==> src/rtl/exc_pkg.sv <==
// Shared exception-controller definitions: cause codes, exc_flags_m bit
// positions, FSM state encoding and the selected-cause record.
package exc_pkg;

  localparam logic [4:0] EXC_INT  = 5'd0;
  localparam logic [4:0] EXC_MOD  = 5'd1;
  localparam logic [4:0] EXC_TLBL = 5'd2;
  localparam logic [4:0] EXC_TLBS = 5'd3;
  localparam logic [4:0] EXC_ADEL = 5'd4;
  localparam logic [4:0] EXC_ADES = 5'd5;
  localparam logic [4:0] EXC_SYS  = 5'd8;
  localparam logic [4:0] EXC_BP   = 5'd9;
  localparam logic [4:0] EXC_RI   = 5'd10;
  localparam logic [4:0] EXC_OV   = 5'd12;
  localparam logic [4:0] EXC_TR   = 5'd13;
  localparam logic [4:0] EXC_ERET = 5'h1f;

  localparam int N_FLAGS       = 14;
  localparam int F_PC_ERR      = 13;
  localparam int F_ITLB_REFILL = 12;
  localparam int F_ITLB_INV    = 11;
  localparam int F_RI          = 10;
  localparam int F_OV          = 9;
  localparam int F_TRAP        = 8;
  localparam int F_SYS         = 7;
  localparam int F_BRK         = 6;
  localparam int F_ADEL        = 5;
  localparam int F_ADES        = 4;
  localparam int F_DTLB_REFILL = 3;
  localparam int F_DTLB_INV    = 2;
  localparam int F_DTLB_MOD    = 1;
  localparam int F_ERET        = 0;

  typedef enum logic [1:0] {
    ST_IDLE     = 2'd0,
    ST_FLUSH    = 2'd1,
    ST_REDIRECT = 2'd2
  } exc_state_e;

  typedef struct packed {
    logic       vld;
    logic [4:0] code;
    logic       badv_we;
    logic       badv_pc;   // badvaddr comes from pc_m rather than mem_addr_m
    logic       refill;    // vector to base+0 instead of base+0x180
    logic       eret;
  } exc_sel_t;

endpackage

==> src/rtl/int_sync.sv <==
// One-bit multi-flop synchroniser for an asynchronous level input.
module int_sync #(
  parameter int STAGES = 2
) (
  input  logic clk,
  input  logic resetn,
  input  logic i_d,
  output logic o_q
);

  logic [STAGES-1:0] r_chain;

  always_ff @(posedge clk or negedge resetn) begin
    if (!resetn) r_chain <= '0;
    else         r_chain <= {r_chain[STAGES-2:0], i_d};
  end

  assign o_q = r_chain[STAGES-1];

endmodule

==> src/rtl/exception_ctrl.sv <==
// M-stage exception/interrupt arbiter: picks the highest-priority cause,
// then runs a flush -> CP0 update -> fetch redirect sequence.
module exception_ctrl
  import exc_pkg::*;
#(
  parameter int          N_HWINT     = 6,
  parameter int          SYNC_STAGES = 2,
  parameter logic [31:0] BEV_BASE    = 32'hbfc0_0200
) (
  input  logic                 clk,
  input  logic                 resetn,
  input  logic [N_HWINT-1:0]   hw_int,
  input  logic                 valid_m,
  input  logic                 stall_m,
  input  logic [31:0]          pc_m,
  input  logic [31:0]          mem_addr_m,
  input  logic                 in_ds_m,
  input  logic [N_FLAGS-1:0]   exc_flags_m,
  input  logic                 mem_rd_m,
  input  logic                 mem_wr_m,
  input  logic [31:0]          cp0_status,
  input  logic [31:0]          cp0_cause,
  input  logic [31:0]          cp0_epc,
  input  logic [31:0]          cp0_ebase,
  output logic                 flush,
  output logic                 redirect_valid,
  input  logic                 redirect_ready,
  output logic [31:0]          redirect_pc,
  output logic                 cp0_wr,
  output logic [4:0]           cp0_exccode,
  output logic [31:0]          cp0_epc_o,
  output logic [31:0]          cp0_badvaddr,
  output logic                 cp0_bd,
  output logic                 cp0_badv_we,
  output logic                 cp0_eret,
  output logic [N_HWINT-1:0]   ip_hw
);

  exc_state_e  r_state, w_next;
  exc_sel_t    w_sel;
  logic [5:0]  w_hw6;
  logic [7:0]  w_pend_vec;
  logic        w_int_pend, w_dtlb, w_take;
  logic [31:0] w_epc, w_base, w_target;

  logic [4:0]  r_code;
  logic [31:0] r_epc, r_badv, r_target;
  logic        r_bd, r_badv_we, r_eret;

  for (genvar g = 0; g < N_HWINT; g++) begin : g_sync
    int_sync #(.STAGES(SYNC_STAGES)) u_sync (
      .clk    (clk),
      .resetn (resetn),
      .i_d    (hw_int[g]),
      .o_q    (ip_hw[g])
    );
  end

  always_comb begin
    w_hw6                = '0;
    w_hw6[N_HWINT-1:0]   = ip_hw;
  end

  // Status: IE=0, EXL=1, ERL=2, IM=15:8, BEV=22. Cause.IP1..0 = 9:8.
  assign w_pend_vec = cp0_status[15:8] & {w_hw6, cp0_cause[9:8]};
  assign w_int_pend = cp0_status[0] & ~cp0_status[1] & ~cp0_status[2] & (|w_pend_vec);
  assign w_dtlb     = exc_flags_m[F_DTLB_REFILL] | exc_flags_m[F_DTLB_INV];

  always_comb begin
    w_sel = '0;
    if (w_int_pend) begin
      w_sel.vld = 1'b1; w_sel.code = EXC_INT;
    end else if (exc_flags_m[F_PC_ERR]) begin
      w_sel.vld = 1'b1; w_sel.code = EXC_ADEL; w_sel.badv_we = 1'b1; w_sel.badv_pc = 1'b1;
    end else if (exc_flags_m[F_ITLB_REFILL] | exc_flags_m[F_ITLB_INV]) begin
      w_sel.vld = 1'b1; w_sel.code = EXC_TLBL; w_sel.badv_we = 1'b1; w_sel.badv_pc = 1'b1;
      w_sel.refill = exc_flags_m[F_ITLB_REFILL];
    end else if (exc_flags_m[F_RI]) begin
      w_sel.vld = 1'b1; w_sel.code = EXC_RI;
    end else if (exc_flags_m[F_OV]) begin
      w_sel.vld = 1'b1; w_sel.code = EXC_OV;
    end else if (exc_flags_m[F_TRAP]) begin
      w_sel.vld = 1'b1; w_sel.code = EXC_TR;
    end else if (exc_flags_m[F_SYS]) begin
      w_sel.vld = 1'b1; w_sel.code = EXC_SYS;
    end else if (exc_flags_m[F_BRK]) begin
      w_sel.vld = 1'b1; w_sel.code = EXC_BP;
    end else if (exc_flags_m[F_ADEL]) begin
      w_sel.vld = 1'b1; w_sel.code = EXC_ADEL; w_sel.badv_we = 1'b1;
    end else if (exc_flags_m[F_ADES]) begin
      w_sel.vld = 1'b1; w_sel.code = EXC_ADES; w_sel.badv_we = 1'b1;
    end else if (w_dtlb & (mem_rd_m | mem_wr_m)) begin
      // A data TLB miss without a real access is spurious and ignored.
      w_sel.vld = 1'b1; w_sel.code = mem_rd_m ? EXC_TLBL : EXC_TLBS; w_sel.badv_we = 1'b1;
      w_sel.refill = exc_flags_m[F_DTLB_REFILL] & ~cp0_status[1];
    end else if (exc_flags_m[F_DTLB_MOD]) begin
      w_sel.vld = 1'b1; w_sel.code = EXC_MOD; w_sel.badv_we = 1'b1;
    end else if (exc_flags_m[F_ERET]) begin
      w_sel.vld = 1'b1; w_sel.code = EXC_ERET; w_sel.eret = 1'b1;
    end
  end

  assign w_take   = valid_m & ~stall_m & (r_state == ST_IDLE) & w_sel.vld;
  assign w_epc    = in_ds_m ? pc_m - 32'd4 : pc_m;
  assign w_base   = cp0_status[22] ? BEV_BASE : cp0_ebase;
  assign w_target = w_sel.eret   ? cp0_epc :
                    w_sel.refill ? w_base  : w_base + 32'h180;

  always_ff @(posedge clk or negedge resetn) begin
    if (!resetn) r_state <= ST_IDLE;
    else         r_state <= w_next;
  end

  always_comb begin
    w_next = r_state;
    case (r_state)
      ST_IDLE:     if (w_take) w_next = ST_FLUSH;
      ST_FLUSH:    w_next = ST_REDIRECT;
      ST_REDIRECT: if (redirect_ready) w_next = ST_IDLE;
      default:     w_next = ST_IDLE;
    endcase
  end

  always_comb begin
    flush          = 1'b0;
    cp0_wr         = 1'b0;
    cp0_eret       = 1'b0;
    cp0_badv_we    = 1'b0;
    redirect_valid = 1'b0;
    case (r_state)
      ST_FLUSH: begin
        flush       = 1'b1;
        cp0_wr      = ~r_eret;
        cp0_eret    = r_eret;
        cp0_badv_we = ~r_eret & r_badv_we;
      end
      ST_REDIRECT: begin
        flush          = 1'b1;
        redirect_valid = 1'b1;
      end
      default: ;
    endcase
  end

  always_ff @(posedge clk or negedge resetn) begin
    if (!resetn) begin
      r_code    <= '0;
      r_epc     <= '0;
      r_badv    <= '0;
      r_target  <= '0;
      r_bd      <= 1'b0;
      r_badv_we <= 1'b0;
      r_eret    <= 1'b0;
    end else if (w_take) begin
      r_code    <= w_sel.code;
      r_epc     <= w_epc;
      r_badv    <= w_sel.badv_pc ? pc_m : mem_addr_m;
      r_target  <= w_target;
      r_bd      <= in_ds_m;
      r_badv_we <= w_sel.badv_we;
      r_eret    <= w_sel.eret;
    end
  end

  assign cp0_exccode  = r_code;
  assign cp0_epc_o    = r_epc;
  assign cp0_badvaddr = r_badv;
  assign cp0_bd       = r_bd;
  assign redirect_pc  = r_target;

  logic w_unused_bits;
  assign w_unused_bits = ^{cp0_status[31:23], cp0_status[21:16], cp0_status[7:3],
                           cp0_cause[31:10], cp0_cause[7:0]};

endmodule

==> config.mk <==
export PLATFORM = asap7
export DESIGN_NAME = exception_ctrl
export DESIGN_NICKNAME = d
export VERILOG_FILES = /design/src/rtl/exc_pkg.sv /design/src/rtl/int_sync.sv /design/src/rtl/exception_ctrl.sv
export SDC_FILE = /design/constraint.sdc
export NUM_CORES = 1
export LEC_CHECK = 0
export BUFFER_PORTS_ARGS = -buffer_cell BUFx2_ASAP7_75t_R
export CAP_MARGIN = 20
export CORE_MARGIN = 0.75
export CORE_UTILIZATION = 50
export CORNER = BC
export CTS_BUF_LIST = BUFx16f_ASAP7_75t_R
export DETAILED_ROUTE_END_ITERATION = 6
export PLACE_DENSITY_LB_ADDON = 0.25
export SLEW_MARGIN = 20
export SYNTH_ARGS = -nofsm -noshare
export SYNTH_HDL_FRONTEND = slang
export SYNTH_HIERARCHICAL = 1
export SYNTH_MINIMUM_KEEP_SIZE = 0
export SYNTH_SLANG_ARGS = --single-unit
==> constraint.sdc <==
# times in ps, capacitances in fF
create_clock -name clk -period 260 [get_ports clk]
set_input_delay 0 -clock clk [delete_from_list [all_inputs] [get_ports clk]]
set_output_delay 0 -clock clk [all_outputs]
set_load 5 [all_outputs]
## Yosys cells after proc, flatten, opt, wreduce, memory -nomap -nowiden

Index checks and enable logic that the tools add are counted.

- Register bits after elaboration: 118
- Output and inout port bits: 113
- Word-level logic and storage cells: 90
- Input bits: 220

- Add/subtract/negate cells: 2
- Eq/ne operators: 4
- Reductions and logical operators: 4
- Mux-type cells: 49
- Bitwise logic cells: 17

Operator list:

| kind | number |
|---|---|
| 32-bit 2-to-1 mux | 5 |
| 6-bit 2-to-1 mux | 8 |
| 32-bit by 9-bit adder with 32-bit output, second input constant | 1 |
| 32-bit by 3-bit subtractor with 32-bit output, second input constant | 1 |
| 7-bit 2-to-1 mux | 4 |
| 2-bit 2-to-1 mux | 10 |
| 1-bit 2-to-1 mux | 19 |
| 1-bit AND | 9 |
| 8-bit AND | 1 |
| 8-bit 2-to-1 mux | 1 |
| 8-bit OR reduction | 1 |
| 2-bit one-hot mux with 3 select lines | 1 |
| 4-bit 2-to-1 mux | 1 |
| 2-bit != test, second input constant | 2 |
| 1-bit inverter | 4 |
| 1-bit bitwise OR | 3 |
| 2-bit by 1-bit equality test with 1-bit output, second input constant | 1 |
| 2-bit equality test, second input constant | 1 |
| 2-bit logical NOT | 1 |
| 2-bit AND reduction | 1 |
| 2-bit OR reduction | 1 |

## Longest topological paths before layout

Gate-level depths: netlist of run 1.

- Depth in word-level cells: 16
- Depth in mapped cells: 10
- Mapped depth without buffers: 9

## Cells and area by module

Netlist of run 1, hierarchy kept.

Modules (own cells, without submodules):

| module | cells each | area each (sq um) | instances | seq. area each (sq um) |
|---|---|---|---|---|
| exception_ctrl | 761 | 98.400 | 1 | 39.803 |
| int_sync | 5 | 0.948 | 6 | 0.758 |

## Worst setup path before layout of run 1

Ideal clock, no wire load.

- Path type: register -> register
- Start: reg g_sync[5].u_sync.r_chain[1]
- End: reg r_badv[31], in the netlist cp0_badvaddr[31]
- Setup slack: -3.3 ps
- Required time: 244.8 ps
- Path buffers: 2
- Setup time: 15.2 ps
- Stages on the path, launching flop included: 11
- Arrival: 248.1 ps
- Period minus slack after synthesis: 263.3 ps
- Cells stage by stage: DFFASRHQNx1 INVx3 AO22x1 OR4x1 AO21x1 OAI21x1 INVx1 BUFx3 BUFx2 OA211x2 AOI21x1

- Word-level cells in the longest chain between the ends: 5
- Elaborated cells between the ends (all ways): 7
- Classes of those cells: mux: 3; bitwise: 3; reduce/logical: 1

RTL lines:

| what | RTL line | source |
|---|---|---|
| start, declared | int_sync.sv:11 | `logic [STAGES-1:0] r_chain;` |
| start signal, assigned | int_sync.sv:15 | `else r_chain <= {r_chain[STAGES-2:0], i_d};` |
| 8-bit AND (*) | exception_ctrl.sv:65 | `assign w_pend_vec = cp0_status[15:8] & {w_hw6, cp0_cause[9:8]};` |
| 8-bit OR reduction (*) | exception_ctrl.sv:66 | `assign w_int_pend = cp0_status[0] & ~cp0_status[1] & ~cp0_status[2] & (\|w_pend_vec);` |
| 1-bit AND (*) | exception_ctrl.sv:66 |  |
| 4-bit 2-to-1 mux or 6-bit 2-to-1 mux (tied branches) | exception_ctrl.sv:71 | `if (w_int_pend) begin` |
| 32-bit 2-to-1 mux or 1-bit AND (tied branches) | exception_ctrl.sv:157, exception_ctrl.sv:103 |  |
| end signal, assigned | exception_ctrl.sv:157 | `r_badv <= w_sel.badv_pc ? pc_m : mem_addr_m;` |
| end, declared | exception_ctrl.sv:47 | `logic [31:0] r_epc, r_badv, r_target;` |

Every way passes the cells marked *; elsewhere a longest branch is shown, timed or not.
A chain may end at the register's enable or synchronous reset.

## Worst setup path in the final report of run 1

- Start: reg g_sync[5].u_sync.r_chain[1]
- End: reg r_epc[17], in the netlist cp0_epc_o[17]

- Word-level cells in the longest chain between the ends: 5

RTL lines:

| what | RTL line | source |
|---|---|---|
| 8-bit AND | exception_ctrl.sv:65 |  |
| 8-bit OR reduction | exception_ctrl.sv:66 |  |
| 1-bit AND | exception_ctrl.sv:66 |  |
| 6-bit 2-to-1 mux | exception_ctrl.sv:71 |  |
| 1-bit AND | exception_ctrl.sv:103 | `assign w_take = valid_m & ~stall_m & (r_state == ST_IDLE) & w_sel.vld;` |
| end signal, assigned | exception_ctrl.sv:156 | `r_epc <= w_epc;` |
| end, declared | exception_ctrl.sv:47 |  |

Every way passes these cells.

==> results of run 1 <==
-- report_power, final --
group | internal, mW | total (mW) | switching [mW] | leakage (nW)
Sequential | 0.821 | 0.926 | 0.106 | 14.0
Combinational | 0.487 | 1.10 | 0.614 | 66.8
Clock | 0.616 | 0.956 | 0.340 | 6.10
-- worst paths after layout --
| check | depth (start not counted) | slack (ps) | endpoint |
|---|---|---|---|
| max in group asynchronous | 5 | 173 | cp0_badvaddr[12] |
| worst min-delay path | 5 | 0.2 | cp0_badvaddr[5] |
| min in group asynchronous | 5 | 3 | redirect_pc[29] |
| worst max-delay path | 8 | -4 | cp0_epc_o[17] |
| worst max register to register | 8 | -4 | cp0_epc_o[17] |
| worst min register to register | 1 | 32 | g_sync[3].u_sync/r_chain[1] |
-- worst min-delay path: stages --
cell     delay [ps]
BUFx2            14
INVx1             7
OA211x2          19
AOI21x1           5
BUFx2            12
-- sequential cells by signal, summed over array words and instances, names as in the netlist --
signal and count:
cp0_exccode 5, g_sync.u_sync/r_chain 12, cp0_epc_o 32, cp0_bd 1, cp0_badvaddr 32, redirect_pc 32
r_badv_we 1, r_state 2
-- logic make-up after synthesis --
| group | count (synthesis) | synth area share, % |
|---|---|---|
| AND/OR/NAND/NOR | 207 | 18.3 |
| XOR/XNOR | 33 | 5.14 |
| AO/OA/AOI/OAI | 217 | 23.3 |
| flip-flops | 117 | 42.6 |
| buffers and inverters | 210 | 10.4 |
| other | 7 | 0.294 |
-- routing by layer --
layer / global-route usage (%) / share of wire (%) / vias up
M5: 4.20 / 5.0 / 0
M6: 0 / 0 / 0
M1: - / - / 3825
M4: 3.85 / 13 / 197
M7: 0 / 0 / -
M2: 30.8 / 32 / 5345
M3: 30.4 / 50 / 895
-- repair_timing --
item,in CTS,in global routing
pin swaps,0,11
endpoints found under the hold margin,162,14
setup buffers,0,6
hold buffers,262,15
resized for setup,2,8
endpoints found under the setup margin,3,35
-- layout make-up --
class	count	area share (%)
tie	117	3.21
multi-input combinational	457	30.6
sequential	117	27.8
timing repair buffer	589	27.5
clock buffer	17	3.42
tap	106	1.94
clock inverter	15	0.585
inverter	170	4.90
-- stage by stage --
step / total power [mW] / setup slack, ps
finish: 2.98 / -4.12
global route: 3.06 / -0.601
CTS: 2.96 / 1.11
detailed placement: 1.90 / 5.55
global placement: 1.89 / 8.42
floorplan: 1.58 / 1.53
-- placed cells by master (no fill, tap or decap), types with 16 or more instances in the layout --
cell type	synthesis	routed
BUFx2	37	558
INVx1	158	161
DFFASRHQNx1	117	117
TIEHIx1	7	117
NAND2x1	70	69
AO21x1	49	47
AOI21x1	47	47
AND3x1	41	41
OA211x2	38	38
OA21x2	36	36
BUFx3	2	24
XNOR2x2	23	23
OR3x1	22	22
AO22x1	22	19
AND2x2	19	18
INVx3	12	18
BUFx16f	0	17
OR4x1	16	16
==> results.txt, run 1 <==
Final Instance Count excl. Fillers - 1588
netlist area before placement - 104 µm²
P&R area growth vs syn - 53.1%
Vias/cell - 6.46
# H-tree levels - 4
MaxCap Viol Count - 0
most area-hungry cell type in the Yosys netlist - DFFASRHQNx1
critical path's slowest cell - DFFASRHQNx1
status - complete, but fails checks
largest delay contributor family on the critical path - compound AO/OA/AOI/OAI gates
reg2reg start - g_sync[5].u_sync/r_chain[1]
Final Routed Wirelength - 2.99 mm
final setup TNS - -13.6 ps
DR pass1 iterations - 6
via count - 10262
Post-DP Area - 132 µm²
final setup vio count - 6
most frequent cells after synthesis - INVx1 (158), DFFASRHQNx1 (117), NAND2x1 (70)
WL per Instance - 1.88 µm
Final Max Tran Viols - 0
cell leakage power - 86.9 nW
Reg area - 44.4 µm²
crit-path cells - INVx3 > AO22x1 > OR4x1 > AO21x2 > OAI21x1 > BUFx3 > BUFx8 > OA21x2
violated checks - negative setup slack
footprint of the multi-input gates - 48.8 µm²
total track usage - 14.2%
Num CTS Buffers - 17
Overflow after GRT - 0
Synth top area share - 42.6%
Cell Pwr Density - 18700 mW/mm²
Yosys reg bits - 117
Hold Path Class - primary input to flop
Post-DP HPWL - 1.94 mm
Die W - 15.9 µm
Antenna Nets Post-Route - 0
Max stage delay on crit path - 45 ps
Worst Setup SP - g_sync[5].u_sync/r_chain[1]
crit path max fanout - 52
crit path capture type - flop
period utilisation layout - 102%
pin count of the biggest net entering global routing - 55
RSZ-0062 raised after global routing - yes
clk sinks - 117
Fin. Hold Viols - 0
clock latency on the worst-skew pair - 46 ps
diode count - 0
arrival time at the worst endpoint - 294 ps
Mapped Cells - 791
synth warn - 38
wl on M2 - 950 µm
DIE HEIGHT - 15.9 µm
vias in the first global route - 9763
ys async rst share - 100%
VDD IR-drop max - 0.00747 V
Fmax achieved - 3.79 GHz
synth unique cells - 37
# IOs - 333
Final WS setup - -4.12 ps
synth top area cells - DFFASRHQNx1 (43%), INVx1 (6.6%), NAND2x1 (5.9%)
Nets - 1689
IO buf count - 282
final routed DRC violation total - 0
initial drt markers - 157
CP bufs+invs - 3
WS Path Type - flop to flop
register area share after synthesis - 42.6%
Starting Density - 50.4%
post-route cell area - 159 µm²
final core utilization - 77.3%
area of the core - 206 µm²
Hold Startpoint - pc_m[5]
final setup skew - 4.14 ps
placed cells - 1273
DIE AREA - 254 µm²
Layout fillers - 937
M3 routed WL - 1.50 mm
Worst-Margin Slew - 205 ps
row count - 53
Slew HR - 35.8%
most frequent cell after synthesis - INVx1
CTS tree - done
startpoint types - flop
register clock-pin slew on the reported worst setup and hold paths - 8 ps
CTS root buffer - BUFx16f
gpl congestion - 0.564
M4 WL - 383 µm
syn avg cell area - 0.132 µm²
layout cell share with drive strength beyond 1 - 52.4%
Hold WS - 0.200 ps
top_reg_cell synth - DFFASRHQNx1
first-pass GRT wire length - 4.59 mm
Clock Path Buffers - 2
post-layout min period - 264 ps
required time of the critical path - 290 ps
Note: power is estimated with default switching activity, not from simulation.
==> run 2, diff against run 1 <==
Settings changed: MAX_ROUTING_LAYER set to M5.
Clock period 260 ps to 330 ps, I/O delays scaled along.
==> results.txt, run 2 (synthesis results as in run 1) <==
IO buf count - 282 (unchanged)
crit path capture type - flop
area of the core - 206 µm² (unchanged)
clk sinks - 117 (unchanged)
Die W - 15.9 µm (unchanged)
Starting Density - 50.4% (unchanged)
Post-DP Area - 131 µm² (-1.1%)
Worst-Margin Slew - 143 ps (-62.8 ps)
DIE HEIGHT - 15.9 µm (unchanged)
Slew HR - 55.5% (+20 points)
most frequent cells in the layout - BUFx2 (591), INVx1 (157), DFFASRHQNx1 (117), TIEHIx1 (117), NAND2x1 (69)
period utilisation layout - 104% (+2.7 points)
crit path max fanout - 57 (+9.6%)
DIE AREA - 254 µm² (unchanged)
Fmax achieved - 2.91 GHz (-23%)
post-route cell area - 160 µm² (+0.46%)
Layout fillers - 894 (-4.6%)
Fin. Hold Viols - 1 (+1)
clock latency on the worst-skew pair - 48 ps (about the same)
required time of the critical path - 359 ps (+69 ps)
WL per Instance - 1.84 µm (-2.2%)
Final Max Tran Viols - 0 (unchanged)
vias in the first global route - 9613 (-1.5%)
status - complete, but fails checks
Final Routed Wirelength - 2.94 mm (-1.6%)
initial drt markers - 199 (+27%)
via count - 10183 (-0.77%)
flop-to-flop setup slack - -14 ps (-10 ps)
Final WS setup - -14.2 ps (-10.0 ps)
Num CTS Buffers - 17 (unchanged)
Cell Pwr Density - 15100 mW/mm² (-19%)
Overflow after GRT - 0 (unchanged)
MaxCap Viol Count - 0 (unchanged)
final routed DRC violation total - 0 (unchanged)
Vias/cell - 6.37 (-1.4%)
arrival time at the worst endpoint - 373 ps (+79 ps)
first-pass GRT wire length - 4.37 mm (-4.8%)
gpl congestion - 0.612 (+8.4%)
total track usage - 17.6% (+3.4 points)
Antenna Nets Post-Route - 0 (unchanged)
pin count of the biggest net entering global routing - 65 (+18%)
P&R area growth vs syn - 53.8%
final setup vio count - 12 (+6)
final setup skew - 6.39 ps (+2.25 ps)
# H-tree levels - 4 (unchanged)
Post-DP HPWL - 1.87 mm (-3.9%)
post-layout min period - 344 ps (+80.0 ps)
Hold WS - -0.113 ps (-0.313 ps)
Hold Path Class - primary input to flop
layout cell share with drive strength beyond 1 - 52.7% (+0.25 points)
violated checks - negative hold slack, negative setup slack
# IOs - 333 (unchanged)
CTS root buffer - BUFx16f
number of setup buffers added after CTS - 0 (unchanged)
cell leakage power - 86.7 nW (-0.21%)
VDD IR-drop max - 0.00669 V (-10%)
startpoint types - flop
Nets - 1700 (+0.65%)
CTS tree - done
register clock-pin slew on the reported worst setup and hold paths - 10 ps (about the same)
row count - 53 (unchanged)
Resize count post-CTS - 0 (-2)
WS Path Type - flop to flop
commonest non-fill, non-tap cell in the layout - BUFx2
diode count - 0 (unchanged)
final core utilization - 77.6% (+0.35 points)
Clock Path Buffers - 2 (unchanged)
DR pass1 iterations - 4 (-2)
==> run 2: path summary, 6_finish.rpt <==
| kind | from | to | depth (start not counted) |
|---|---|---|---|
| max | g_sync[4].u_sync/r_chain[1] | cp0_badvaddr[14] | 11 |
| min | cp0_ebase[31] | redirect_pc[31] | 5 |
| max reg2reg | g_sync[4].u_sync/r_chain[1] | cp0_badvaddr[14] | 11 |
| min reg2reg | g_sync[0].u_sync/r_chain[0] | g_sync[0].u_sync/r_chain[1] | 1 |
| max in group asynchronous | resetn | redirect_pc[25] | 5 |
| min in group asynchronous | resetn | redirect_pc[20] | 4 |
==> run 2: area by class of cell <==
class | count | area (µm²) | share of cell area [%]
clock buffers | 17 | 5.45 | 3.41
clock inverters | 14 | 1.47 | 0.920
tie cells | 117 | 5.12 | 3.20
repair buffers | 600 | 44.2 | 27.6
flip-flops and latches | 117 | 44.4 | 27.7
well taps | 106 | 3.09 | 1.93
inverters | 170 | 7.80 | 4.87
multi-input cells | 457 | 48.7 | 30.4
==> run 2: what timing repair did <==
action | in CTS | in global routing
hold buffers | 259 | 51
endpoints found under the setup margin | 0 | 0
hold endpoints to repair | 174 | 36
==> run 2: power breakdown <==
group | internal [mW] | switching [mW] | leakage [nW]
registers | 0.646 | 0.0812 | 14.0
clock network | 0.495 | 0.297 | 6.50
logic | 0.403 | 0.492 | 66.2
==> run 2: through the flow <==
step | setup TNS, ps | total power, mW | worst slack [ps] | hold WS [ps] | cells
6_report | -124 | 2.41 | -14.2 | -0.113 | 1598
5_1_grt | -403 | 2.48 | -28.0 | 0.758 | 1598
4_1_cts | 0 | 2.39 | 16.5 | -27.7 | 1547
3_5_place_dp | 0 | 1.49 | 49.0 | 1.10 | 1257
3_3_place_gp | 0 | 1.49 | 50.9 | 1.01 | 1257
2_1_floorplan | 0 | 1.24 | 66.7 | -16.9 | 901
==> run 2: critical path, cell delays in order, from the launching register on <==
cell	delay (ps)
DFFASRHQNx1	45
INVx3	6
AO22x1	18
OR4x1	32
AO21x1	29
OAI21x1	24
INVx2	22
BUFx6f	25
OA211x2	53
BUFx2	16
AOI21x1	8
BUFx2	16
==> run 2: routing by layer <==
metal	global-route usage (%)	vias up	routed length [µm]
M2	29.1	5309	911
M6	-	0	0
M3	27.4	827	1450
M4	4.07	200	380
M5	5.66	0	193
M1	-	3847	-
M7	-	-	0
==> run 3, diff against run 2 <==
Settings changed: PLACE_DENSITY set to 0.82, PLACE_DENSITY_LB_ADDON 0.25 to unset.
==> results.txt, run 3 (synthesis results as in run 1) <==
status - complete, no violations
Final Routed Wirelength - 3.06 mm (+3.9%)
RSZ-0062 raised after global routing - no
startpoint types - flop
commonest non-fill, non-tap cell in the layout - BUFx2
Clock Path Buffers - 2 (unchanged)
pin count of the biggest net entering global routing - 123 (+89%)
Fin. Hold Viols - 0 (-1)
Cell Pwr Density - 14900 mW/mm² (-1.2%)
switching share of power - 35.6% (-0.44 points)
Num CTS Buffers - 17 (unchanged)
Die W - 15.9 µm (unchanged)
crit-path cells - INVx3 > AO22x1 > OR4x1 > AO21x2 > OAI21x1 > INVx2 > BUFx6f > OA211x2 > BUFx2 > AOI21x1 > BUFx2
wl on M2 - 930 µm (+2.1%)
required time of the critical path - 360 ps (about the same)
final setup skew - 6.33 ps (-0.0587 ps)
Final WS setup - 15.7 ps (+29.9 ps)
first-pass GRT wire length - 4.56 mm (+4.2%)
arrival time at the worst endpoint - 344 ps (-29 ps)
Clock power frac - 31.6% (-1.2 points)
Crit path top cell by count - BUFx2
via count - 10354 (+1.7%)
Post-DP HPWL - 1.87 mm (+0.45%)
Gate power share - 37.9% (+0.8 points)
vias in the first global route - 9725 (+1.2%)
CTS root buffer - BUFx16f
Fmax achieved - 3.18 GHz (+9.5%)
WS Path Type - flop to flop
row count - 53 (unchanged)
Worst-Margin Slew - 141 ps (-1.74 ps)
Hold Startpoint - pc_m[6]
area of the core - 206 µm² (unchanged)
critical path's slowest cell - DFFASRHQNx1
layout cell share with drive strength beyond 1 - 52.8% (+0.13 points)
WL per Instance - 1.91 µm (+3.8%)
Hold Path Class - primary input to flop
M3 routed WL - 1.55 mm (+6.9%)
clk sinks - 117 (unchanged)
Starting Density - 50.4% (unchanged)
Slew HR - 56.0% (+0.54 points)
CTS tree - done
crit path capture type - flop
# IOs - 333 (unchanged)
Net Switching - 0.850 mW (-2.2%)
DR pass1 iterations - 4 (unchanged)
M4 WL - 353 µm (-7.1%)
final setup TNS - 0 ps (+124 ps)
clock latency on the worst-skew pair - 48 ps (about the same)
r2r endpoint - cp0_badvaddr[30]
final routed DRC violation total - 0 (unchanged)
diode count - 0 (unchanged)
depth of the worst register-to-register path - 11 (unchanged)
most frequent cells in the layout - BUFx2 (592), INVx1 (157), DFFASRHQNx1 (117), TIEHIx1 (117), NAND2x1 (69)
final setup vio count - 0 (-12)
DIE HEIGHT - 15.9 µm (unchanged)
period utilisation layout - 95.2% (-9.1 points)
gpl congestion - 0.637 (+4.1%)
MaxCap Viol Count - 0 (unchanged)
Worst Setup SP - g_sync[5].u_sync/r_chain[1]
total track usage - 18.4% (+0.78 points)
reg2reg start - g_sync[5].u_sync/r_chain[1]
Internal Pwr Total - 1.54 mW (-0.32%)
Hold EP - cp0_epc_o[6]
Final Max Tran Viols - 0 (unchanged)
Vias/cell - 6.47 (+1.6%)
crit path max fanout - 43 (-25%)
post-layout min period - 314 ps (-29.9 ps)
P&R area growth vs syn - 54.2%
cell leakage power - 87.7 nW (+1.1%)
DIE AREA - 254 µm² (unchanged)
Hold WS - 0.171 ps (+0.285 ps)
Max stage delay on crit path - 44 ps (-9 ps)
IO buf count - 282 (unchanged)
VDD IR-drop max - 0.00630 V (-5.9%)
hold path depth - 4 (-1)
Pwr Total - 2.39 mW (-0.99%)
Seq pwr share - 30.5% (+0.4 points)
Nets - 1704 (+0.24%)
Overflow after GRT - 0 (unchanged)
largest delay contributor family on the critical path - compound AO/OA/AOI/OAI gates
# H-tree levels - 4 (unchanged)
initial drt markers - 208 (+4.5%)
Antenna Nets Post-Route - 0 (unchanged)
Post-Place Worst Slack - 53.3 ps (+4.27 ps)
CP bufs+invs - 5 (unchanged)
flop-to-flop setup slack - 16 ps (+30 ps)
register clock-pin slew on the reported worst setup and hold paths - 9 ps (about the same)
[run 3: cell count changes in the layout (fill, tap and decap cells not counted)]
cell          delta
AO21x1           -1
AO21x2           +1
BUFx16f          +2
BUFx2            +1
BUFx24           +1
BUFx3            +4
BUFx6f           -4
CKINVDCx5p33     -1
INVx2            +4
INVx3            +2
INVx4            -3
INVx5            -4
[run 3: layout make-up]
class,count,area (µm²)
clock buffer,17,5.45
clock inverter,12,0.860
fill,876,45.9
inverter,170,7.80
multi-input combinational,457,48.7
sequential,117,44.4
tap,106,3.09
tie,117,5.12
timing repair buffer,604,45.1
[run 3: power by group through the flow]
stage                     Clock, mW  Sequential (mW)  Combinational (mW)
after detailed placement          0            0.732               0.762
after global routing          0.780            0.733               0.936
after floorplan                   0            0.723               0.519
final                         0.756            0.729               0.905
after CTS                     0.757            0.726               0.872
after global placement            0            0.732               0.755
[run 3: how the worst max path moves through the flow]
stage	end	slack [ps]	depth (start not counted)
finish	cp0_badvaddr[30]	16	11
global route	cp0_badvaddr[30]	7	11
detailed placement	redirect_pc[21]	53	10
global placement	redirect_pc[21]	57	10
CTS	cp0_badvaddr[30]	32	11
floorplan	cp0_badvaddr[31]	67	10
[run 3: stage by stage]
step | cell area, µm² | util, % | instances
detailed placement | 131 | 63.6 | 1259
floorplan | 109 | - | 901
finish | 160 | 77.8 | 1600
global route | 160 | 77.8 | 1600
global placement | 131 | 63.4 | 1258
CTS | 156 | 75.8 | 1547
[run 3: repair_timing]
action / in CTS / in global routing
hold endpoints to repair: 150 / 34
setup buffers: 0 / 0
setup endpoints to repair: 0 / 5
resized for setup: 0 / 1
hold buffers: 259 / 52
[run 3: worst min-delay path, stage by stage]
cell and delay [ps]:
BUFx2 11, INVx1 10, XNOR2x2 20, OA21x2 16
[run 3: per-layer routing]
layer,track usage [%],share of wire (%)
M2,29.4,30
M3,30.1,51
M4,3.25,12
M5,6.11,7.1
M6,-,0
M7,-,0
